The PDK used here is ASAP7 with modified .lib files: the timing, capacitance and power values were changed, while the .lef, .gds and wire RC files are unchanged. All results below are for the modified .lib, and differ from what the original PDK gives.

$ cat src/rtl/instr_sequencer.sv
// Fetch/decode/sequence stage: fetches 16-bit instructions from a synchronous ROM and
// steps each through FETCH/DECODE/EXEC/WRITEBACK. Define SEQ_JUMP_EN to enable opcode 0xE as JMP.
module instr_sequencer #(
    parameter int PC_WIDTH    = 8,
    parameter int INSTR_WIDTH = 16
) (
    input  logic                   CLK,
    input  logic                   RST_N,
    input  logic                   Start,
    output logic [PC_WIDTH-1:0]    IAddr,
    input  logic [INSTR_WIDTH-1:0] IData,
    input  logic                   ExecBusy,
    output logic [2:0]             A1,
    output logic [2:0]             A2,
    output logic [2:0]             Destination,
    output logic [3:0]             Opcode,
    output logic                   OpValid,
    output logic                   WriteEn,
    output logic                   Running,
    output logic                   Halted
);

    typedef enum logic [2:0] {
        S_IDLE,
        S_FETCH,
        S_DECODE,
        S_EXEC,
        S_WRITEBACK,
        S_HALTED
    } state_e;

    localparam logic [3:0] OP_NOP  = 4'h0;
    localparam logic [3:0] OP_JMP  = 4'hE;
    localparam logic [3:0] OP_HALT = 4'hF;

    state_e              state_q;
    logic [PC_WIDTH-1:0] pc_q;
    logic                armed_q;
    logic [2:0]          a1_q;
    logic [2:0]          a2_q;
    logic [2:0]          dest_q;
    logic [3:0]          opcode_q;
    logic                opValid_q;
    logic                writeEn_q;
    logic                running_q;
    logic                halted_q;

    logic [3:0]          instrOp;
    logic                isNop;
    logic                startOk;
    logic [PC_WIDTH-1:0] pcPlusOne;
    logic                unusedBits;

    assign instrOp   = IData[15:12];
    assign startOk   = Start && armed_q;
    assign pcPlusOne = pc_q + PC_WIDTH'(1);
    assign unusedBits = ^IData[2:0];

`ifdef SEQ_JUMP_EN
    logic [PC_WIDTH-1:0] jumpTarget;
    assign jumpTarget = PC_WIDTH'(IData[7:0]);
    assign isNop      = (instrOp == OP_NOP);
`else
    // Without jump support the JMP encoding is simply another flavour of NOP.
    assign isNop      = (instrOp == OP_NOP) || (instrOp == OP_JMP);
`endif

    // armed_q blocks a Start that arrives on the very first edge after reset release.
    always_ff @(posedge CLK or negedge RST_N) begin
        if (!RST_N) begin
            state_q   <= S_IDLE;
            pc_q      <= '0;
            armed_q   <= 1'b0;
            a1_q      <= '0;
            a2_q      <= '0;
            dest_q    <= '0;
            opcode_q  <= '0;
            opValid_q <= 1'b0;
            writeEn_q <= 1'b0;
            running_q <= 1'b0;
            halted_q  <= 1'b0;
        end else begin
            armed_q <= 1'b1;
            unique case (state_q)
                S_IDLE: begin
                    if (startOk) begin
                        state_q   <= S_FETCH;
                        pc_q      <= '0;
                        running_q <= 1'b1;
                    end
                end
                S_FETCH: begin
                    state_q <= S_DECODE;
                end
                S_DECODE: begin
                    opcode_q <= instrOp;
                    dest_q   <= IData[11:9];
                    a1_q     <= IData[8:6];
                    a2_q     <= IData[5:3];
                    if (instrOp == OP_HALT) begin
                        state_q   <= S_HALTED;
                        running_q <= 1'b0;
                        halted_q  <= 1'b1;
`ifdef SEQ_JUMP_EN
                    end else if (instrOp == OP_JMP) begin
                        state_q <= S_FETCH;
                        pc_q    <= jumpTarget;
`endif
                    end else if (isNop) begin
                        state_q <= S_FETCH;
                        pc_q    <= pcPlusOne;
                    end else begin
                        state_q   <= S_EXEC;
                        opValid_q <= 1'b1;
                    end
                end
                S_EXEC: begin
                    if (!ExecBusy) begin
                        state_q   <= S_WRITEBACK;
                        opValid_q <= 1'b0;
                        writeEn_q <= 1'b1;
                    end
                end
                S_WRITEBACK: begin
                    state_q   <= S_FETCH;
                    writeEn_q <= 1'b0;
                    pc_q      <= pcPlusOne;
                end
                S_HALTED: begin
                    if (startOk) begin
                        state_q   <= S_FETCH;
                        pc_q      <= '0;
                        halted_q  <= 1'b0;
                        running_q <= 1'b1;
                    end
                end
                default: begin
                    state_q <= S_IDLE;
                end
            endcase
        end
    end

    assign IAddr       = pc_q;
    assign A1          = a1_q;
    assign A2          = a2_q;
    assign Destination = dest_q;
    assign Opcode      = opcode_q;
    assign OpValid     = opValid_q;
    assign WriteEn     = writeEn_q;
    assign Running     = running_q;
    assign Halted      = halted_q;

endmodule
$ cat config.mk
export PLATFORM = asap7
export DESIGN_NAME = instr_sequencer
export DESIGN_NICKNAME = d
export VERILOG_FILES = /design/src/rtl/instr_sequencer.sv
export SDC_FILE = /design/constraint.sdc
export NUM_CORES = 1
export LEC_CHECK = 0
export BUFFER_PORTS_ARGS = -buffer_cell BUFx3_ASAP7_75t_R
export CORE_MARGIN = 3
export CORE_UTILIZATION = 53
export CORNER = TC
export CTS_CLUSTER_SIZE = 16
export DETAILED_ROUTE_END_ITERATION = 7
export PLACE_DENSITY = 0.86
export SLEW_MARGIN = 20
export SYNTH_ARGS = -nofsm -noshare
export SYNTH_HDL_FRONTEND = slang
export SYNTH_SLANG_ARGS = --single-unit
export TC_NLDM_LIB_FILES = /design/modified/asap7sc7p5t_AO_RVT_TT_nldm_211120.lib /design/modified/asap7sc7p5t_INVBUF_RVT_TT_nldm_220122.lib /design/modified/asap7sc7p5t_OA_RVT_TT_nldm_211120.lib /design/modified/asap7sc7p5t_SIMPLE_RVT_TT_nldm_211120.lib /design/modified/asap7sc7p5t_SEQ_RVT_TT_nldm_220123.lib
$ cat constraint.sdc
# times in ps, capacitances in fF
create_clock -name CLK -period 370 [get_ports CLK]
set_clock_uncertainty 5 [all_clocks]
set_input_delay 55.5 -clock CLK [delete_from_list [all_inputs] [get_ports CLK]]
set_output_delay 55.5 -clock CLK [all_outputs]
set_load 3 [all_outputs]
$ cat asap7_excerpts/config.mk
# Some lines of asap7/config.mk
# A value set with ?= is a default, which the design's own settings replace.
export DONT_USE_CELLS          = *x1p*_ASAP7* *xp*_ASAP7*
export DONT_USE_CELLS          += SDF* ICG*
export PLACE_DENSITY ?= 0.60
export MIN_ROUTING_LAYER       ?= M2
export MIN_CLK_ROUTING_LAYER   ?= M4
export MAX_ROUTING_LAYER       ?= M7
$ cat asap7_excerpts/tech.lef
# Some lines of asap7/lef/asap7_tech_1x_201209.lef
LAYER M1
  TYPE ROUTING ;
  DIRECTION VERTICAL ;
  PITCH 0.036 ;
  WIDTH 0.018 ;
END M1
LAYER M2
  TYPE ROUTING ;
  DIRECTION HORIZONTAL ;
  WIDTH 0.018 ;
  PITCH 0.045 0.036 ;
END M2
LAYER M3
  TYPE ROUTING ;
  DIRECTION VERTICAL ;
  PITCH 0.036 ;
  WIDTH 0.018 ;
END M3
LAYER M4
  TYPE ROUTING ;
  DIRECTION HORIZONTAL ;
  PITCH 0.048 ;
  WIDTH 0.024 ;
END M4
LAYER M5
  TYPE ROUTING ;
  DIRECTION VERTICAL ;
  PITCH 0.048 ;
  WIDTH 0.024 ;
END M5
LAYER M6
  TYPE ROUTING ;
  DIRECTION HORIZONTAL ;
  PITCH 0.064 ;
  WIDTH 0.032 ;
END M6
LAYER M7
  TYPE ROUTING ;
  DIRECTION VERTICAL ;
  PITCH 0.064 ;
  WIDTH 0.032 ;
  TYPE ROUTING ;
  DIRECTION VERTICAL ;
END M7
# Some lines of asap7/lef/asap7sc7p5t_28_R_1x_220121a.lef
SITE asap7sc7p5t
  CLASS CORE ;
  SIZE 0.054 BY 0.270 ;
END asap7sc7p5t
$ cat asap7_excerpts/setRC.tcl
# Some lines of asap7/setRC.tcl
# Resistance in kohm and capacitance in fF, per um of wire. Final timing uses extracted values instead.
set_layer_rc -layer M2 -resistance 4.62311E-02 -capacitance 1.84542E-01
set_layer_rc -layer M3 -resistance 3.63251E-02 -capacitance 1.53955E-01
set_layer_rc -layer M4 -resistance 2.03083E-02 -capacitance 1.89434E-01
set_layer_rc -layer M5 -resistance 1.93005E-02 -capacitance 1.71593E-01
set_layer_rc -layer M6 -resistance 1.18619E-02 -capacitance 1.76146E-01
set_layer_rc -layer M7 -resistance 1.25311E-02 -capacitance 1.47030E-01
set_wire_rc -signal -resistance 3.23151E-02 -capacitance 1.73323E-01
set_wire_rc -clock -resistance 5.13971E-02 -capacitance 1.44549E-01
$ cat asap7_excerpts/modified/cells.lib
/* modified .lib: these are not the original PDK's values */
/* Excerpt of the modified library that the flow read. Cells: for some kinds of gate, the type with
   the most total area after synthesis of run 1. Some cells of the worst setup path after synthesis
   of run 1 are included. Some of that path's arcs have their delay table, with only the index
   points near the path's slews and loads. Further tables are examples, with their first few index
   points only. Units and nominal conditions, the same in each file, are given once. Everything else
   is left out. */
/* /design/modified/asap7sc7p5t_AO_RVT_TT_nldm_211120.lib (modified) */
library (asap7sc7p5t_AO_RVT_TT_nldm_211120) {
  delay_model : table_lookup;
  capacitive_load_unit (1,ff);
  leakage_power_unit : "1pW";
  time_unit : "1ps";
  voltage_unit : "1V";
  input_threshold_pct_fall : 50;
  input_threshold_pct_rise : 50;
  nom_voltage : 0.7;
  output_threshold_pct_fall : 50;
  output_threshold_pct_rise : 50;
  slew_lower_threshold_pct_fall : 10;
  slew_lower_threshold_pct_rise : 10;
  slew_upper_threshold_pct_fall : 90;
  slew_upper_threshold_pct_rise : 90;
  lu_table_template (delay_template_7x7_x1) {
    variable_1 : input_net_transition;
    variable_2 : total_output_net_capacitance;
  }
  power_lut_template (power_template_7x7_x1) {
    variable_1 : input_transition_time;
    variable_2 : total_output_net_capacitance;
  }
  cell (AO21x1_ASAP7_75t_R) {
    area : 0.08748;
    leakage_power () {
      value : 75.2265;
    }
    pin (Y) {
      direction : output;
      function : "(A1 * A2) + (B)";
      timing () {
        related_pin : "A1";
        timing_sense : positive_unate;
        timing_type : combinational;
        cell_rise (delay_template_7x7_x1) {
          index_1 ("5, 10");
          index_2 ("0.72, 1.44, 2.88");
          values ( \
            "18.3431, 21.9433, 28.4854", \
            "19.5619, 23.1604, 29.6965" \
          );
        }
      }
      internal_power () {
        related_pin : "B";
        when : "(!A1 * !A2)";
        rise_power (power_template_7x7_x1) {
          index_1 ("5, 10");
          index_2 ("0.72, 1.44");
          values ( \
            "0.0495253, 0.0515117", \
            "0.0474869, 0.0493611" \
          );
        }
      }
    }
    pin (A1) {
      direction : input;
      capacitance : 0.594947;
      rise_capacitance : 0.594947;
      fall_capacitance : 0.585803;
    }
    pin (A2) {
      direction : input;
      capacitance : 0.609921;
      rise_capacitance : 0.609921;
      fall_capacitance : 0.609483;
    }
    pin (B) {
      direction : input;
      capacitance : 0.610689;
      rise_capacitance : 0.604026;
      fall_capacitance : 0.610689;
    }
  }
}
/* /design/modified/asap7sc7p5t_INVBUF_RVT_TT_nldm_220122.lib (modified) */
library (asap7sc7p5t_INVBUF_RVT_TT_nldm_211120) {
  lu_table_template (delay_template_7x7_x1) {
    variable_1 : input_net_transition;
    variable_2 : total_output_net_capacitance;
  }
  power_lut_template (power_template_7x7_x1) {
    variable_1 : input_transition_time;
    variable_2 : total_output_net_capacitance;
  }
  cell (BUFx3_ASAP7_75t_R) {
    area : 0.08748;
    pin (Y) {
      direction : output;
      function : "A";
      timing () {
        related_pin : "A";
        timing_sense : positive_unate;
        timing_type : combinational;
        cell_rise (delay_template_7x7_x1) {
          index_1 ("10, 20");
          index_2 ("5.76, 11.52");
          values ( \
            "20.1635, 26.8656", \
            "22.9168, 29.547" \
          );
        }
      }
    }
    pin (A) {
      direction : input;
      capacitance : 0.761804;
      rise_capacitance : 0.761804;
      fall_capacitance : 0.761775;
    }
  }
  cell (BUFx6f_ASAP7_75t_R) {
    area : 0.1458;
    leakage_power () {
      value : 294.676;
    }
    pin (Y) {
      direction : output;
      function : "A";
    }
    pin (A) {
      direction : input;
      capacitance : 1.45547;
      rise_capacitance : 1.45404;
      fall_capacitance : 1.45547;
    }
  }
  cell (INVx1_ASAP7_75t_R) {
    area : 0.04374;
    leakage_power () {
      value : 26.091;
    }
    pin (Y) {
      direction : output;
      function : "!A";
      timing () {
        related_pin : "A";
        timing_sense : negative_unate;
        timing_type : combinational;
        cell_rise (delay_template_7x7_x1) {
          index_1 ("40, 80, 160");
          index_2 ("0.72, 1.44, 2.88");
          values ( \
            "13.1795, 17.3868, 23.7183", \
            "17.7104, 23.6236, 32.5422", \
            "23.9948, 32.1759, 44.5712" \
          );
        }
      }
      internal_power () {
        related_pin : "A";
        rise_power (power_template_7x7_x1) {
          index_1 ("5, 10");
          index_2 ("0.72, 1.44, 2.88");
          values ( \
            "0.0717298, 0.0736066, 0.0748745", \
            "0.0685798, 0.0703504, 0.0708926" \
          );
        }
      }
    }
    pin (A) {
      direction : input;
      capacitance : 0.582732;
      rise_capacitance : 0.582732;
      fall_capacitance : 0.582468;
    }
  }
}
/* /design/modified/asap7sc7p5t_OA_RVT_TT_nldm_211120.lib (modified) */
library (asap7sc7p5t_OA_RVT_TT_nldm_211120) {
  lu_table_template (delay_template_7x7_x1) {
    variable_1 : input_net_transition;
    variable_2 : total_output_net_capacitance;
  }
  cell (OA21x2_ASAP7_75t_R) {
    area : 0.10206;
    pin (Y) {
      direction : output;
      function : "(A1 * B) + (A2 * B)";
      timing () {
        related_pin : "A2";
        timing_sense : positive_unate;
        timing_type : combinational;
        cell_rise (delay_template_7x7_x1) {
          index_1 ("10, 20, 40, 80");
          index_2 ("1.44, 2.88");
          values ( \
            "31.8404, 37.1674", \
            "36.3682, 41.7439", \
            "44.164, 49.6133", \
            "54.4068, 59.8976" \
          );
        }
      }
    }
    pin (A1) {
      direction : input;
      capacitance : 0.64898;
      rise_capacitance : 0.64016;
      fall_capacitance : 0.64898;
    }
    pin (A2) {
      direction : input;
      capacitance : 0.684322;
      rise_capacitance : 0.683191;
      fall_capacitance : 0.684322;
    }
    pin (B) {
      direction : input;
      capacitance : 0.670005;
      rise_capacitance : 0.670005;
      fall_capacitance : 0.66118;
    }
  }
  cell (OAI22x1_ASAP7_75t_R) {
    area : 0.1458;
    leakage_power () {
      value : 68.6182;
    }
    pin (Y) {
      direction : output;
      function : "(!A1 * !A2) + (!B1 * !B2)";
    }
    pin (A1) {
      direction : input;
      capacitance : 1.25222;
      rise_capacitance : 1.23344;
      fall_capacitance : 1.25222;
    }
    pin (A2) {
      direction : input;
      capacitance : 1.41359;
      rise_capacitance : 1.41359;
      fall_capacitance : 1.41136;
    }
    pin (B1) {
      direction : input;
      capacitance : 1.14514;
      rise_capacitance : 1.14317;
      fall_capacitance : 1.14514;
    }
    pin (B2) {
      direction : input;
      capacitance : 1.31249;
      rise_capacitance : 1.31249;
      fall_capacitance : 1.29437;
    }
  }
}
/* /design/modified/asap7sc7p5t_SIMPLE_RVT_TT_nldm_211120.lib (modified) */
library (asap7sc7p5t_SIMPLE_RVT_TT_nldm_211120) {
  lu_table_template (delay_template_7x7_x1) {
    variable_1 : input_net_transition;
    variable_2 : total_output_net_capacitance;
  }
  cell (AND3x1_ASAP7_75t_R) {
    area : 0.08748;
    leakage_power () {
      value : 69.5244;
    }
    pin (Y) {
      direction : output;
      function : "(A * B * C)";
      timing () {
        related_pin : "B";
        timing_sense : positive_unate;
        timing_type : combinational;
        cell_rise (delay_template_7x7_x1) {
          index_1 ("20, 40");
          index_2 ("0.72, 1.44, 2.88");
          values ( \
            "32.4251, 36.9979, 44.9234", \
            "37.2146, 41.9441, 49.9904" \
          );
        }
      }
    }
    pin (A) {
      direction : input;
      capacitance : 0.57796;
      rise_capacitance : 0.57732;
      fall_capacitance : 0.57796;
    }
    pin (B) {
      direction : input;
      capacitance : 0.541955;
      rise_capacitance : 0.541955;
      fall_capacitance : 0.530279;
    }
    pin (C) {
      direction : input;
      capacitance : 0.541244;
      rise_capacitance : 0.541244;
      fall_capacitance : 0.528491;
    }
  }
  cell (NAND2x1_ASAP7_75t_R) {
    area : 0.08748;
    leakage_power () {
      value : 61.1278;
    }
    pin (Y) {
      direction : output;
      function : "(!A) + (!B)";
      timing () {
        related_pin : "A";
        timing_sense : negative_unate;
        timing_type : combinational;
        cell_rise (delay_template_7x7_x1) {
          index_1 ("5, 10");
          index_2 ("0.72, 1.44");
          values ( \
            "9.13185, 11.7403", \
            "10.6414, 13.3355" \
          );
        }
      }
    }
    pin (A) {
      direction : input;
      capacitance : 0.861459;
      rise_capacitance : 0.861459;
      fall_capacitance : 0.829955;
    }
    pin (B) {
      direction : input;
      capacitance : 0.861588;
      rise_capacitance : 0.860293;
      fall_capacitance : 0.861588;
    }
  }
  cell (NOR2x1_ASAP7_75t_R) {
    area : 0.08748;
    leakage_power () {
      value : 54.1614;
    }
    pin (Y) {
      direction : output;
      function : "(!A * !B)";
      timing () {
        related_pin : "A";
        timing_sense : negative_unate;
        timing_type : combinational;
        cell_rise (delay_template_7x7_x1) {
          index_1 ("5, 10, 20");
          index_2 ("0.72, 1.44");
          values ( \
            "7.97669, 10.388", \
            "9.26898, 11.6994", \
            "11.3208, 14.0251" \
          );
        }
      }
    }
    pin (A) {
      direction : input;
      capacitance : 1.1816;
      rise_capacitance : 1.13722;
      fall_capacitance : 1.1816;
    }
    pin (B) {
      direction : input;
      capacitance : 1.20027;
      rise_capacitance : 1.20027;
      fall_capacitance : 1.19736;
    }
  }
  cell (OR3x1_ASAP7_75t_R) {
    area : 0.08748;
    leakage_power () {
      value : 35.5631;
    }
    pin (Y) {
      direction : output;
      function : "(A) + (B) + (C)";
      timing () {
        related_pin : "A";
        timing_sense : positive_unate;
        timing_type : combinational;
        cell_rise (delay_template_7x7_x1) {
          index_1 ("5, 10, 20");
          index_2 ("0.72, 1.44");
          values ( \
            "15.4335, 18.9834", \
            "17.3773, 20.9205", \
            "20.7123, 24.2641" \
          );
        }
      }
    }
    pin (A) {
      direction : input;
      capacitance : 0.597424;
      rise_capacitance : 0.597424;
      fall_capacitance : 0.595306;
    }
    pin (B) {
      direction : input;
      capacitance : 0.558593;
      rise_capacitance : 0.54716;
      fall_capacitance : 0.558593;
    }
    pin (C) {
      direction : input;
      capacitance : 0.558881;
      rise_capacitance : 0.546383;
      fall_capacitance : 0.558881;
    }
  }
  cell (TIEHIx1_ASAP7_75t_R) {
    area : 0.04374;
    leakage_power () {
      value : 0.333197;
    }
    pin (H) {
      direction : output;
      function : "1";
    }
  }
  cell (XOR2x2_ASAP7_75t_R) {
    area : 0.16038;
    leakage_power () {
      value : 98.1109;
    }
    pin (Y) {
      direction : output;
      function : "(A * !B) + (!A * B)";
      timing () {
        related_pin : "A";
        timing_sense : positive_unate;
        timing_type : combinational;
        when : "!B";
        cell_rise (delay_template_7x7_x1) {
          index_1 ("5, 10, 20");
          index_2 ("1.44, 2.88, 5.76");
          values ( \
            "17.9179, 20.9567, 26.1647", \
            "18.8562, 21.893, 27.1009", \
            "20.5961, 23.6186, 28.8084" \
          );
        }
      }
    }
    pin (A) {
      direction : input;
      capacitance : 0.828753;
      rise_capacitance : 0.755232;
      fall_capacitance : 0.828753;
    }
    pin (B) {
      direction : input;
      capacitance : 0.874828;
      rise_capacitance : 0.874828;
      fall_capacitance : 0.867903;
    }
  }
}
/* /design/modified/asap7sc7p5t_SEQ_RVT_TT_nldm_220123.lib (modified) */
library (asap7sc7p5t_SEQ_RVT_TT_nldm_220123) {
  lu_table_template (delay_template_7x7) {
    variable_1 : input_net_transition;
    variable_2 : total_output_net_capacitance;
  }
  power_lut_template (passive_power_template_7x1) {
    variable_1 : input_transition_time;
  }
  cell (DFFASRHQNx1_ASAP7_75t_R) {
    area : 0.37908;
    leakage_power () {
      value : 103.88;
    }
    pin (QN) {
      direction : output;
      function : "IQN";
      timing () {
        related_pin : "CLK";
        timing_sense : non_unate;
        timing_type : rising_edge;
        cell_fall (delay_template_7x7) {
          index_1 ("5, 10");
          index_2 ("2.88, 5.76");
          values ( \
            "57.8058, 69.355", \
            "59.293, 70.8421" \
          );
        }
      }
    }
    pin (CLK) {
      direction : input;
      capacitance : 0.601769;
      rise_capacitance : 0.601769;
      fall_capacitance : 0.599425;
      internal_power () {
        when : "(!D * !RESETN * !SETN * !QN)";
        rise_power (passive_power_template_7x1) {
          index_1 ("5, 10, 20");
          values ( \
            "0.20026, 0.198081, 0.194421" \
          );
        }
      }
    }
    pin (D) {
      direction : input;
      capacitance : 0.730183;
      rise_capacitance : 0.730183;
      fall_capacitance : 0.726382;
    }
    pin (RESETN) {
      direction : input;
      capacitance : 0.961727;
      rise_capacitance : 0.961727;
      fall_capacitance : 0.958521;
    }
    pin (SETN) {
      direction : input;
      capacitance : 1.40329;
      rise_capacitance : 1.40041;
      fall_capacitance : 1.40329;
    }
    ff (IQN,IQNN) {
      clear : "!SETN";
      clocked_on : "CLK";
      next_state : "!D";
      preset : "!RESETN";
    }
  }
}
# results with the modified .lib
Cells and area after synthesis of run 1, for the excerpt's cell types
- instances and area (library cell ; count ; area (um^2)):
    DFFASRHQNx1 ; 29 ; 10.993
    AO21x1 ; 20 ; 1.750
    INVx1 ; 33 ; 1.443
    NOR2x1 ; 14 ; 1.225
    OAI22x1 ; 6 ; 0.875
    OR3x1 ; 8 ; 0.700
    AND3x1 ; 7 ; 0.612
    NAND2x1 ; 4 ; 0.350
    XOR2x2 ; 2 ; 0.321
    BUFx6f ; 2 ; 0.292
    OA21x2 ; 2 ; 0.204
    BUFx3 ; 2 ; 0.175
    TIEHIx1 ; 1 ; 0.044
    types not in the excerpt (13) ; 32 ; 3.587
    all cells ; 162 ; 22.570

Worst setup path after synthesis of run 1, arc by arc
Ideal clock, no wire load.
- path type: flip-flop to flip-flop
- launch clock arrival: 0.0 ps
- arcs (library cell ; pins ; edges ; input transition (ps) ; load (fF) ; cell delay (ps) ; output arrival (ps)):
    DFFASRHQNx1 ; CLK to QN ; rise to fall ; 0.0 ; 5.70 ; 67.6 ; 67.6
    INVx1 ; A to Y ; fall to rise ; 48.2 ; 2.81 ; 25.2 ; 92.8
    AND3x1 ; B to Y ; rise to rise ; 29.9 ; 0.76 ; 35.1 ; 127.9
    BUFx3 ; A to Y ; rise to rise ; 16.7 ; 8.99 ; 25.7 ; 153.6
    AND5x1 ; E to Y ; rise to rise ; 25.8 ; 2.50 ; 62.3 ; 215.9
    OA21x2 ; A2 to Y ; rise to rise ; 39.0 ; 0.73 ; 41.1 ; 257.0
- arrival time: 257.0 ps
- required time: 345.0 ps
- setup slack: 88.0 ps

# results with the modified .lib
==> out/results.ini, run 1 <==
[status]
outcome = complete, no violations

[place]
dpl-instance-area_sq_um = 28.3
io_buffer_count = 41
dp.final_hpwl_um = 387
gp_congestion = 0.492
pre_cts_ws_ps = 47.8

[global_route]
grt_start_max_net_pins = 30
grt_pass1_vias = 1543
track_usage_pct = 3.76
grt_pass1_wl_um = 744
grt_overflow_total = 0

[synth]
synthTopCellsByCount = 33 x INVx1, 29 x DFFASRHQNx1, 20 x AO21x1
yosys_register_bits = 29
synth_top_area_cell = DFFASRHQNx1
synthArstFlopShare_pct = 100
synthFlopType = DFFASRHQNx1
synth_top_area_share_pct = 48.7
synth.most_common_cell = INVx1
synth_cells = 162
synth_area_per_cell_sq_um = 0.139
synthDistinctLibCells = 26
yosysWarnings = 1
synthesis.area_sq_um = 22.6
netlist_top_cells_area = DFFASRHQNx1 49%, AO21x1 7.8%, INVx1 6.4%
seq_area_frac_synth_pct = 48.7

[critical_path]
crit_path_end_kind = flop
arrival_ps = 347
criticalPathCategory = reg2reg
cp.required_ps = 389
path_max_fanout = 12
cp-start-kind = flop
ff2ff_path_depth = 5

[pwr]
powerDensity_mw_per_mm2 = 14900
leakage_nw = 10.4
irDropWorstVdd_uv = 4600

[cells_and_area]
fillCellCount = 227
nNetsFinal = 255
drive_gt1_share_pct = 27.2
fin_area_sq_um = 28.9
num_antenna_cells = 0
area_delta_synth_final_pct = 27.8

[clock_tree]
root_buffer = BUFx2
insertion_delay_ps = 44
cts-buffers-inserted = 5
htree_levels = 2
cts_resized = 0
cts_buffer_depth = 2
cts_sinks = 29
ctsHoldBuffers = 0
cts_setup_buffers = 0
path_clk_slew_ps = 27
cts_tree = built

[drt]
drt-total-wl_um = 477
avgRoutedWirePerCell_um = 1.70
drt_first_pass_iters = 2
drcViolationCount = 0
num_vias = 1595
drt_iter0_drc = 39
detail-route-antenna-nets = 0
vias_per_cell = 5.68

[sta]
hold_viol_final = 0
timing.fmax_ghz = 3.04
maxSlewHeadroom_pct = 70.9
setup_viol = 0
tns_ps = 0
finalCriticalPeriod_ps = 329
worst_slew_pin_slew_ps = 93.0
whs_ps = 14.7
period_share_pct = 88.9
rsz0062_at_grt = no
drv_slew = 0
setup_ws_ps = 41.2

[floorplanning]
die_area_sq_um = 157
die_y_um = 12.5
ios = 45
start_util_pct = 56.1
dieWidth_um = 12.5
core.rowCount = 23
core_sq_um = 40.2

[min_path]
hp-class = in2async

[flow_run]
drv_cap = 0

## power by group
group | internal [mW] | switching [mW]
logic | 0.0807 | 0.165
clock network | 0.0106 | 0.0360
registers | 0.101 | 0.0363
## worst max-delay path, stage by stage, from the launching register on
cell         delay, ps
DFFASRHQNx1         88
NAND2x1             25
AO21x1              29
OAI21x1             37
OR3x1               79
OAI22x1             42
## routing by layer
layer	wire length, um	global-route usage, %
M2	165	7.10
M3	205	6.59
M4	56	2.30
M5	50	2.69
M6	0	0
M7	0	0
## flip-flops by register name, indices dropped and copies added (netlist names)
| name | flops |
|---|---|
| A1 | 3 |
| Halted | 1 |
| A2 | 3 |
| Destination | 3 |
| IAddr | 8 |
| armed_q | 1 |
| Running | 1 |
| state_q | 3 |
| Opcode | 4 |
| WriteEn | 1 |
| OpValid | 1 |
## cells by family (layout without fill, tap and decap cells)
group / Yosys count / after routing / share of synthesized area, %
xor gates and xnor gates: 2 / 2 / 1.42
and+or+nand+nor: 50 / 50 / 20.4
AOI/OAI and AO/OA: 41 / 41 / 20.2
other: 1 / 30 / 0.194
DFF: 29 / 29 / 48.7
buffers and inverters: 39 / 83 / 9.11
## stage by stage
step	util [%]	instances	total power, mW
2_1_floorplan	-	191	0.334
3_3_place_gp	70.4	274	0.385
3_5_place_dp	70.4	274	0.388
4_1_cts	71.7	281	0.434
5_1_grt	71.7	281	0.451
6_report	71.7	281	0.430
## final timing paths
| kind | startpoint | endpoint | slack, ps |
|---|---|---|---|
| max in group asynchronous | RST_N | Running | 320 |
| setup reg to reg | state_q[2] | IAddr[5] | 41 |
| setup / recovery | state_q[2] | IAddr[5] | 41 |
| hold / removal | RST_N | IAddr[2] | 15 |
| min in group CLK | IData[10] | Destination[1] | 25 |
| hold reg to reg | Running | Running | 49 |
## cell type report
class / instances / area [sq um] / share of cell area (%)
Multi-Input combinational cell: 93 / 9.48 / 32.8
Tap cell: 46 / 1.34 / 4.65
Sequential cell: 29 / 11.0 / 38.1
Clock buffer: 6 / 0.481 / 1.67
Clock inverter: 1 / 0.0437 / 0.152
Timing Repair Buffer: 43 / 3.76 / 13.0
Tie cell: 30 / 1.31 / 4.55
Inverter: 33 / 1.44 / 5.00
## layout by cell type (no fill, tap or decap)
cell type and instances:
AO32x1 1, TIEHIx1 30, NOR2x1 14, AND2x2 4
AND4x2 1, OAI21x1 5, NAND2x1 4, AOI211x1 2
BUFx3 43, AO21x1 20, OR2x2 4, INVx1 34
OR3x1 8, OA21x2 2, DFFASRHQNx1 29, OR4x1 5
OAI22x1 6, AND5x1 2, AOI21x1 3, XOR2x2 2
AND3x1 7, NAND3x1 1, AO21x2 1, BUFx4f 1
BUFx2 5, OA31x2 1
No activity file was read; power rests on OpenSTA's default activity.
==> inputs of run 2 (changes only) <==
--- a/config.mk
+++ b/config.mk
@@ -5,13 +5,14 @@
 export SDC_FILE = /design/constraint.sdc
 export NUM_CORES = 1
 export LEC_CHECK = 0
+export ABC_AREA = 1
 export BUFFER_PORTS_ARGS = -buffer_cell BUFx3_ASAP7_75t_R
 export CORE_MARGIN = 3
-export CORE_UTILIZATION = 53
+export CORE_UTILIZATION = 55
 export CORNER = TC
 export CTS_CLUSTER_SIZE = 16
 export DETAILED_ROUTE_END_ITERATION = 7
-export PLACE_DENSITY = 0.86
+export PLACE_DENSITY = 0.88
 export SLEW_MARGIN = 20
 export SYNTH_ARGS = -nofsm -noshare
 export SYNTH_HDL_FRONTEND = slang
# results with the modified .lib
==> out/results.ini, run 2 <==
[clock_tree]
root_buffer = BUFx2  ; unchanged
htree_levels = 2  ; unchanged
cts_resized = 0  ; unchanged
cts_buffer_depth = 2  ; unchanged
insertion_delay_ps = 45  ; was 44 ps
cts_tree = built  ; unchanged
path_clk_slew_ps = 29  ; was 27 ps
cts-buffers-inserted = 5  ; unchanged
cts_sinks = 29  ; unchanged
ctsHoldBuffers = 0  ; unchanged
cts_setup_buffers = 0  ; unchanged

[place]
gp_congestion = 0.511  ; was 0.492
io_buffer_count = 41  ; unchanged
placed_cells = 301  ; was 274
pre_cts_ws_ps = 120  ; was 47.8 ps
dp.final_hpwl_um = 396  ; was 387 um

[global_route]
grt_overflow_total = 0  ; unchanged
track_usage_pct = 3.68  ; was 3.76%
grt_pass1_vias = 1645  ; was 1,543
grt_start_max_net_pins = 30  ; unchanged
grt_pass1_wl_um = 752  ; was 744 um

[synth]
synthTopCellsByCount = 37 x NAND2x1, 34 x INVx1, 29 x DFFASRHQNx1  ; was 33 x INVx1, 29 x DFFASRHQNx1, 20 x AO21x1
yosysWarnings = 1  ; unchanged
synthFlopType = DFFASRHQNx1  ; unchanged
netlist_top_cells_area = DFFASRHQNx1 44%, NAND2x1 13%, NOR2x1 9.7%  ; was DFFASRHQNx1 49%, AO21x1 7.8%, INVx1 6.4%
synth_cells = 186  ; was 162
synthArstFlopShare_pct = 100  ; unchanged
synth_area_per_cell_sq_um = 0.135  ; was 0.139 sq um
yosys_register_bits = 29  ; unchanged
seq_area_frac_synth_pct = 43.6  ; was 48.7%
synthDistinctLibCells = 23  ; was 26
synth_top_area_share_pct = 43.6  ; was 48.7%
synthesis.area_sq_um = 25.2  ; was 22.6 sq um
synth.most_common_cell = NAND2x1  ; was INVx1
synth_top_area_cell = DFFASRHQNx1  ; unchanged

[drt]
num_vias = 1641  ; was 1,595
drcViolationCount = 0  ; unchanged
vias_per_cell = 5.31  ; was 5.68
detail-route-antenna-nets = 0  ; unchanged
avgRoutedWirePerCell_um = 1.54  ; was 1.70 um
drt-total-wl_um = 475  ; was 477 um
drt_first_pass_iters = 4  ; was 2
drt_iter0_drc = 51  ; was 39

[critical_path]
regToRegSetupSlack_ps = 114  ; was 41 ps
criticalPathCategory = reg2reg  ; unchanged
cp.required_ps = 395  ; was 389 ps
cp-start-kind = flop  ; unchanged
path_max_fanout = 9  ; was 12
crit_path_end_kind = flop  ; unchanged
worstReg2RegStart = state_q[1]  ; was state_q[2]
ff2ff_path_depth = 7  ; was 5
reg2reg_to = IAddr[6]  ; was IAddr[5]
arrival_ps = 281  ; was 347 ps

[sta]
setup_viol = 0  ; unchanged
maxSlewHeadroom_pct = 68.5  ; was 70.9%
tns_ps = 0  ; unchanged
timing.fmax_ghz = 3.91  ; was 3.04 GHz
rsz0062_at_grt = no  ; unchanged
hold_viol_final = 0  ; unchanged
worst_slew_pin_slew_ps = 101  ; was 93.0 ps
drv_slew = 0  ; unchanged
setup_ws_ps = 114  ; was 41.2 ps
whs_ps = 13.8  ; was 14.7 ps
finalCriticalPeriod_ps = 256  ; was 329 ps
period_share_pct = 69.1  ; was 88.9%

[cells_and_area]
area_delta_synth_final_pct = 25.6  ; was 27.8%
num_antenna_cells = 0  ; unchanged
largest_reg_flops = 8  ; unchanged
final_common_cell = BUFx3  ; unchanged
mostFrequentLayoutCells = 42 x BUFx3, 37 x NAND2x1, 34 x INVx1, 30 x TIEHIx1, 29 x DFFASRHQNx1  ; was 43 x BUFx3, 34 x INVx1, 30 x TIEHIx1, 29 x DFFASRHQNx1, 20 x AO21x1
drive_gt1_share_pct = 28.4  ; was 27.2%
nNetsFinal = 280  ; was 255
final_cell_count_no_fill = 309  ; was 281

[pwr]
power_uw = 420  ; was 430 uW
irDropWorstVdd_uv = 3350  ; was 4600 uV
leakage_nw = 12.7  ; was 10.4 nW
powerDensity_mw_per_mm2 = 13300  ; was 14,900 mW/mm^2

[floorplanning]
die_y_um = 12.8  ; was 12.5 um
core_sq_um = 43.4  ; was 40.2 sq um
start_util_pct = 58.1  ; was 56.1%
die_area_sq_um = 163  ; was 157 sq um
dieWidth_um = 12.8  ; was 12.5 um
ios = 45  ; unchanged
core.rowCount = 24  ; was 23

[flow_run]
drv_cap = 0  ; unchanged

[min_path]
hp-class = in2async  ; unchanged

[status]
outcome = complete, no violations  ; unchanged

-- run 2: cell count changes in the layout (fill, tap and decap cells not counted), moves of 4 or more --
cell / delta
AND3x1: -5
AO21x1: -6
INVx2: +6
NAND2x1: +33
NAND2x2: +4
NAND3x1: +8
NOR2x1: +14
OAI21x1: -4
OAI22x1: -6
OR2x2: -4
OR3x1: -8
OR4x1: -5
XOR2x2: +4
-- run 2: layout make-up --
class | instances | area, sq um
clock buffer | 7 | 0.598
fill | 244 | 11.7
multi-input combinational | 111 | 11.6
clock inverter | 1 | 0.0729
tie | 30 | 1.31
sequential | 29 | 11.0
inverter | 41 | 1.95
timing repair buffer | 42 | 3.67
tap | 48 | 1.40
-- run 2: stage by stage --
stage               utilization (%)  area, sq um
global route                   73.0         31.7
floorplan                         -         26.5
CTS                            73.0         31.7
detailed placement             71.4         31.0
finish                         73.0         31.7
global placement               71.4         31.0
-- run 2: cell families after synthesis --
| kind of cell | synth area share (%) |
|---|---|
| compound gates | 7.23 |
| flops | 43.6 |
| other cells | 0.174 |
| buf+inv | 9.95 |
| simple gates | 34.5 |
| xor+xnor | 4.46 |
-- run 2: how the worst max path moves through the flow --
stage               startpoint        to
detailed placement  state_q[0]  IAddr[5]
global placement    state_q[1]  IAddr[1]
CTS                 state_q[1]  IAddr[6]
floorplan           state_q[0]  IAddr[6]
global route        state_q[1]  IAddr[6]
finish              state_q[1]  IAddr[6]
-- run 2: power by group --
| group | switching (mW) | internal [mW] | leakage, nW |
|---|---|---|---|
| Combinational | 0.174 | 0.0647 | 10.5 |
| Sequential | 0.0326 | 0.0962 | 1.71 |
| Clock | 0.0387 | 0.0136 | 0.481 |
-- run 2: layer usage --
layer  wire, um  global-route usage (%)
M7            0                       0
M6            0                       0
M5           54                    2.58
M4           53                    2.46
M3          214                    6.85
M2          153                    6.32
-- run 2: critical path, stage by stage (launching register included) --
cell and delay (ps):
DFFASRHQNx1 83, NOR2x2 33, NAND2x1 28, NAND2x2 20, NOR2x2 26, INVx6 16, NAND2x1 12, NAND2x2 11
==> inputs of run 3 (changes only) <==
--- a/config.mk
+++ b/config.mk
@@ -8,11 +8,11 @@
 export ABC_AREA = 1
 export BUFFER_PORTS_ARGS = -buffer_cell BUFx3_ASAP7_75t_R
 export CORE_MARGIN = 3
-export CORE_UTILIZATION = 55
+export CORE_UTILIZATION = 49
 export CORNER = TC
 export CTS_CLUSTER_SIZE = 16
 export DETAILED_ROUTE_END_ITERATION = 7
-export PLACE_DENSITY = 0.88
+export PLACE_DENSITY = 0.83
 export SLEW_MARGIN = 20
 export SYNTH_ARGS = -nofsm -noshare
 export SYNTH_HDL_FRONTEND = slang
==> constraint.sdc (replaced) <==
# times in ps, capacitances in fF
create_clock -name CLK -period 235 [get_ports CLK]
set_clock_uncertainty 5 [all_clocks]
set_input_delay 35.25 -clock CLK [delete_from_list [all_inputs] [get_ports CLK]]
set_output_delay 35.25 -clock CLK [all_outputs]
set_load 3 [all_outputs]
# results with the modified .lib
==> out/results.ini, run 3 (synthesis gave the netlist of run 2 again) <==
[pwr]
combinationalPowerShare_pct = 60.7  ; was 56.8%
swShare_pct = 57.5  ; was 58.4%
p_seq_share_pct = 28.4  ; was 30.7%
powerDensity_mw_per_mm2 = 21000  ; was 13,300 mW/mm^2
irDropWorstVdd_uv = 6110  ; was 3350 uV
p_sw_uw = 393  ; was 245 uW
internal_power_uw = 291  ; was 175 uW
leakage_nw = 13.7  ; was 12.7 nW
clock_power_share_pct = 10.9  ; was 12.5%

[sta]
rsz0062_at_grt = no  ; unchanged
setup_viol = 0  ; unchanged
finalCriticalPeriod_ps = 226  ; was 256 ps
drv_slew = 0  ; unchanged
worst_slew_pin_slew_ps = 94.3  ; was 101 ps
tns_ps = 0  ; unchanged
timing.fmax_ghz = 4.42  ; was 3.91 GHz
period_share_pct = 96.2  ; was 69.1%
hold_viol_final = 0  ; unchanged
maxSlewHeadroom_pct = 70.5  ; was 68.5%

[clock_tree]
cts_sinks = 29  ; unchanged
root_buffer = BUFx2  ; unchanged
cts_buffer_depth = 2  ; unchanged
insertion_delay_ps = 45  ; about the same
path_clk_slew_ps = 27  ; was 29 ps
cts-buffers-inserted = 5  ; unchanged
htree_levels = 2  ; unchanged
cts_tree = built  ; unchanged

[drt]
vias_per_cell = 5.10  ; was 5.31
detail-route-antenna-nets = 0  ; unchanged
drt_first_pass_iters = 4  ; unchanged
drt_iter0_drc = 32  ; was 51
drcViolationCount = 0  ; unchanged
num_vias = 1637  ; was 1,641
highest_layer = M5
m3WireLength_um = 237  ; was 214 um
avgRoutedWirePerCell_um = 1.54  ; about the same
dr_wl_m4_um = 56  ; was 53 um
m2_length_um = 153  ; unchanged
drt-total-wl_um = 494  ; was 475 um

[flow_run]
drv_cap = 0  ; unchanged

[place]
placed_cells = 309  ; was 301
dp.final_hpwl_um = 405  ; was 396 um
gp_congestion = 0.517  ; was 0.511
io_buffer_count = 41  ; unchanged

[critical_path]
cp-start-kind = flop  ; unchanged
path_max_fanout = 5  ; was 9
arrival_ps = 251  ; was 281 ps
criticalPathCategory = reg2reg  ; unchanged
ff2ff_path_depth = 9  ; was 7
reg2reg_to = IAddr[0]  ; was IAddr[6]
regToRegSetupSlack_ps = 9  ; was 114 ps
worstReg2RegStart = state_q[2]  ; was state_q[1]
cp.required_ps = 260  ; was 395 ps
crit_path_end_kind = flop  ; unchanged

[cells_and_area]
fillCellCount = 271  ; was 244
final_cell_count_no_fill = 321  ; was 309
mostFrequentLayoutCells = 48 x BUFx3, 37 x NAND2x1, 35 x INVx1, 30 x TIEHIx1, 29 x DFFASRHQNx1  ; was 42 x BUFx3, 37 x NAND2x1, 34 x INVx1, 30 x TIEHIx1, 29 x DFFASRHQNx1
num_antenna_cells = 0  ; unchanged
largest_reg_flops = 8  ; unchanged
area_delta_synth_final_pct = 29.5  ; was 25.6%
final_common_cell = BUFx3  ; unchanged
nNetsFinal = 291  ; was 280
drive_gt1_share_pct = 31.0  ; was 28.4%

[floorplanning]
ios = 45  ; unchanged
core_sq_um = 48.1  ; was 43.4 sq um
dieWidth_um = 13.2  ; was 12.8 um
core.rowCount = 25  ; was 24
die_y_um = 13.2  ; was 12.8 um
start_util_pct = 52.4  ; was 58.1%
die_area_sq_um = 173  ; was 163 sq um

[global_route]
grt_overflow_total = 0  ; unchanged
grt_pass1_wl_um = 784  ; was 752 um
grt_start_max_net_pins = 30  ; unchanged
track_usage_pct = 3.56  ; was 3.68%
grt_pass1_vias = 1611  ; was 1,645

[min_path]
min_from = IData[11]
min_to = Destination[2]
hp-class = in2reg  ; was in2async
whs_path_depth = 2

[status]
outcome = complete, no violations  ; unchanged

==> run 3: repair_timing <==
item	CTS	global route
endpoints found under the setup margin	0	7
hold endpoints to repair	29	2
gates resized for setup	0	1
setup buffers	0	2
hold buffers	1	2
==> run 3: worst max path at each step <==
| stage | start | to | slack (ps) | depth (start not counted) |
|---|---|---|---|---|
| CTS | state_q[2] | IAddr[6] | 2 | 6 |
| floorplan | state_q[0] | IAddr[6] | 12 | 9 |
| finish | state_q[2] | IAddr[0] | 9 | 9 |
| global route | state_q[0] | IAddr[0] | 0.7 | 8 |
| detailed placement | state_q[0] | IAddr[1] | 7 | 9 |
| global placement | state_q[2] | IAddr[6] | 9 | 6 |
==> run 3: cell type report <==
class / count / area, sq um / share of cell area, %
inverters: 41 / 1.95 / 5.99
repair buffers: 53 / 4.71 / 14.4
multi-input cells: 111 / 11.7 / 35.8
clock inverters: 1 / 0.0437 / 0.134
clock buffers: 6 / 0.481 / 1.48
tie cells: 30 / 1.31 / 4.02
flip-flops and latches: 29 / 11.0 / 33.7
well taps: 50 / 1.46 / 4.47
==> run 3: worst max-delay path, stage by stage, from the launching register on <==
cell,delay [ps]
DFFASRHQNx1,67
BUFx3,24
NAND3x1,14
NAND2x1,10
NAND2x1,14
NAND2x1,16
NOR2x2,20
BUFx6f,20
NAND2x1,8
NAND2x1,11
==> run 3: power groups by stage <==
| stage | sequential [mW] | clock [mW] | combinational [mW] |
|---|---|---|---|
| after CTS | 0.195 | 0.0759 | 0.406 |
| after global placement | 0.196 | 0 | 0.400 |
| after global routing | 0.198 | 0.0813 | 0.443 |
| final | 0.194 | 0.0745 | 0.415 |
| after detailed placement | 0.197 | 0 | 0.405 |
| after floorplan | 0.195 | 0 | 0.314 |
==> run 3: routing by layer <==
metal | up-vias | global-route usage [%]
M1 | 681 | -
M2 | 836 | 5.89
M3 | 75 | 6.87
M4 | 45 | 2.34
M5 | 0 | 2.47
M6 | 0 | 0
M7 | - | 0
==> run 3: per-stage QoR <==
stage               instance area (sq um)  utilization, %  setup WS, ps  hold slack (ps)  power, mW
global placement                     31.6            65.6          8.90             47.5      0.596
finish                               32.6            67.8          8.84             3.79      0.684
floorplan                            26.5               -          11.5             12.1      0.509
global route                         32.6            67.8         0.660            0.114      0.722
CTS                                  32.2            66.8          1.64             1.79      0.676
detailed placement                   31.6            65.6          7.49             47.1      0.602
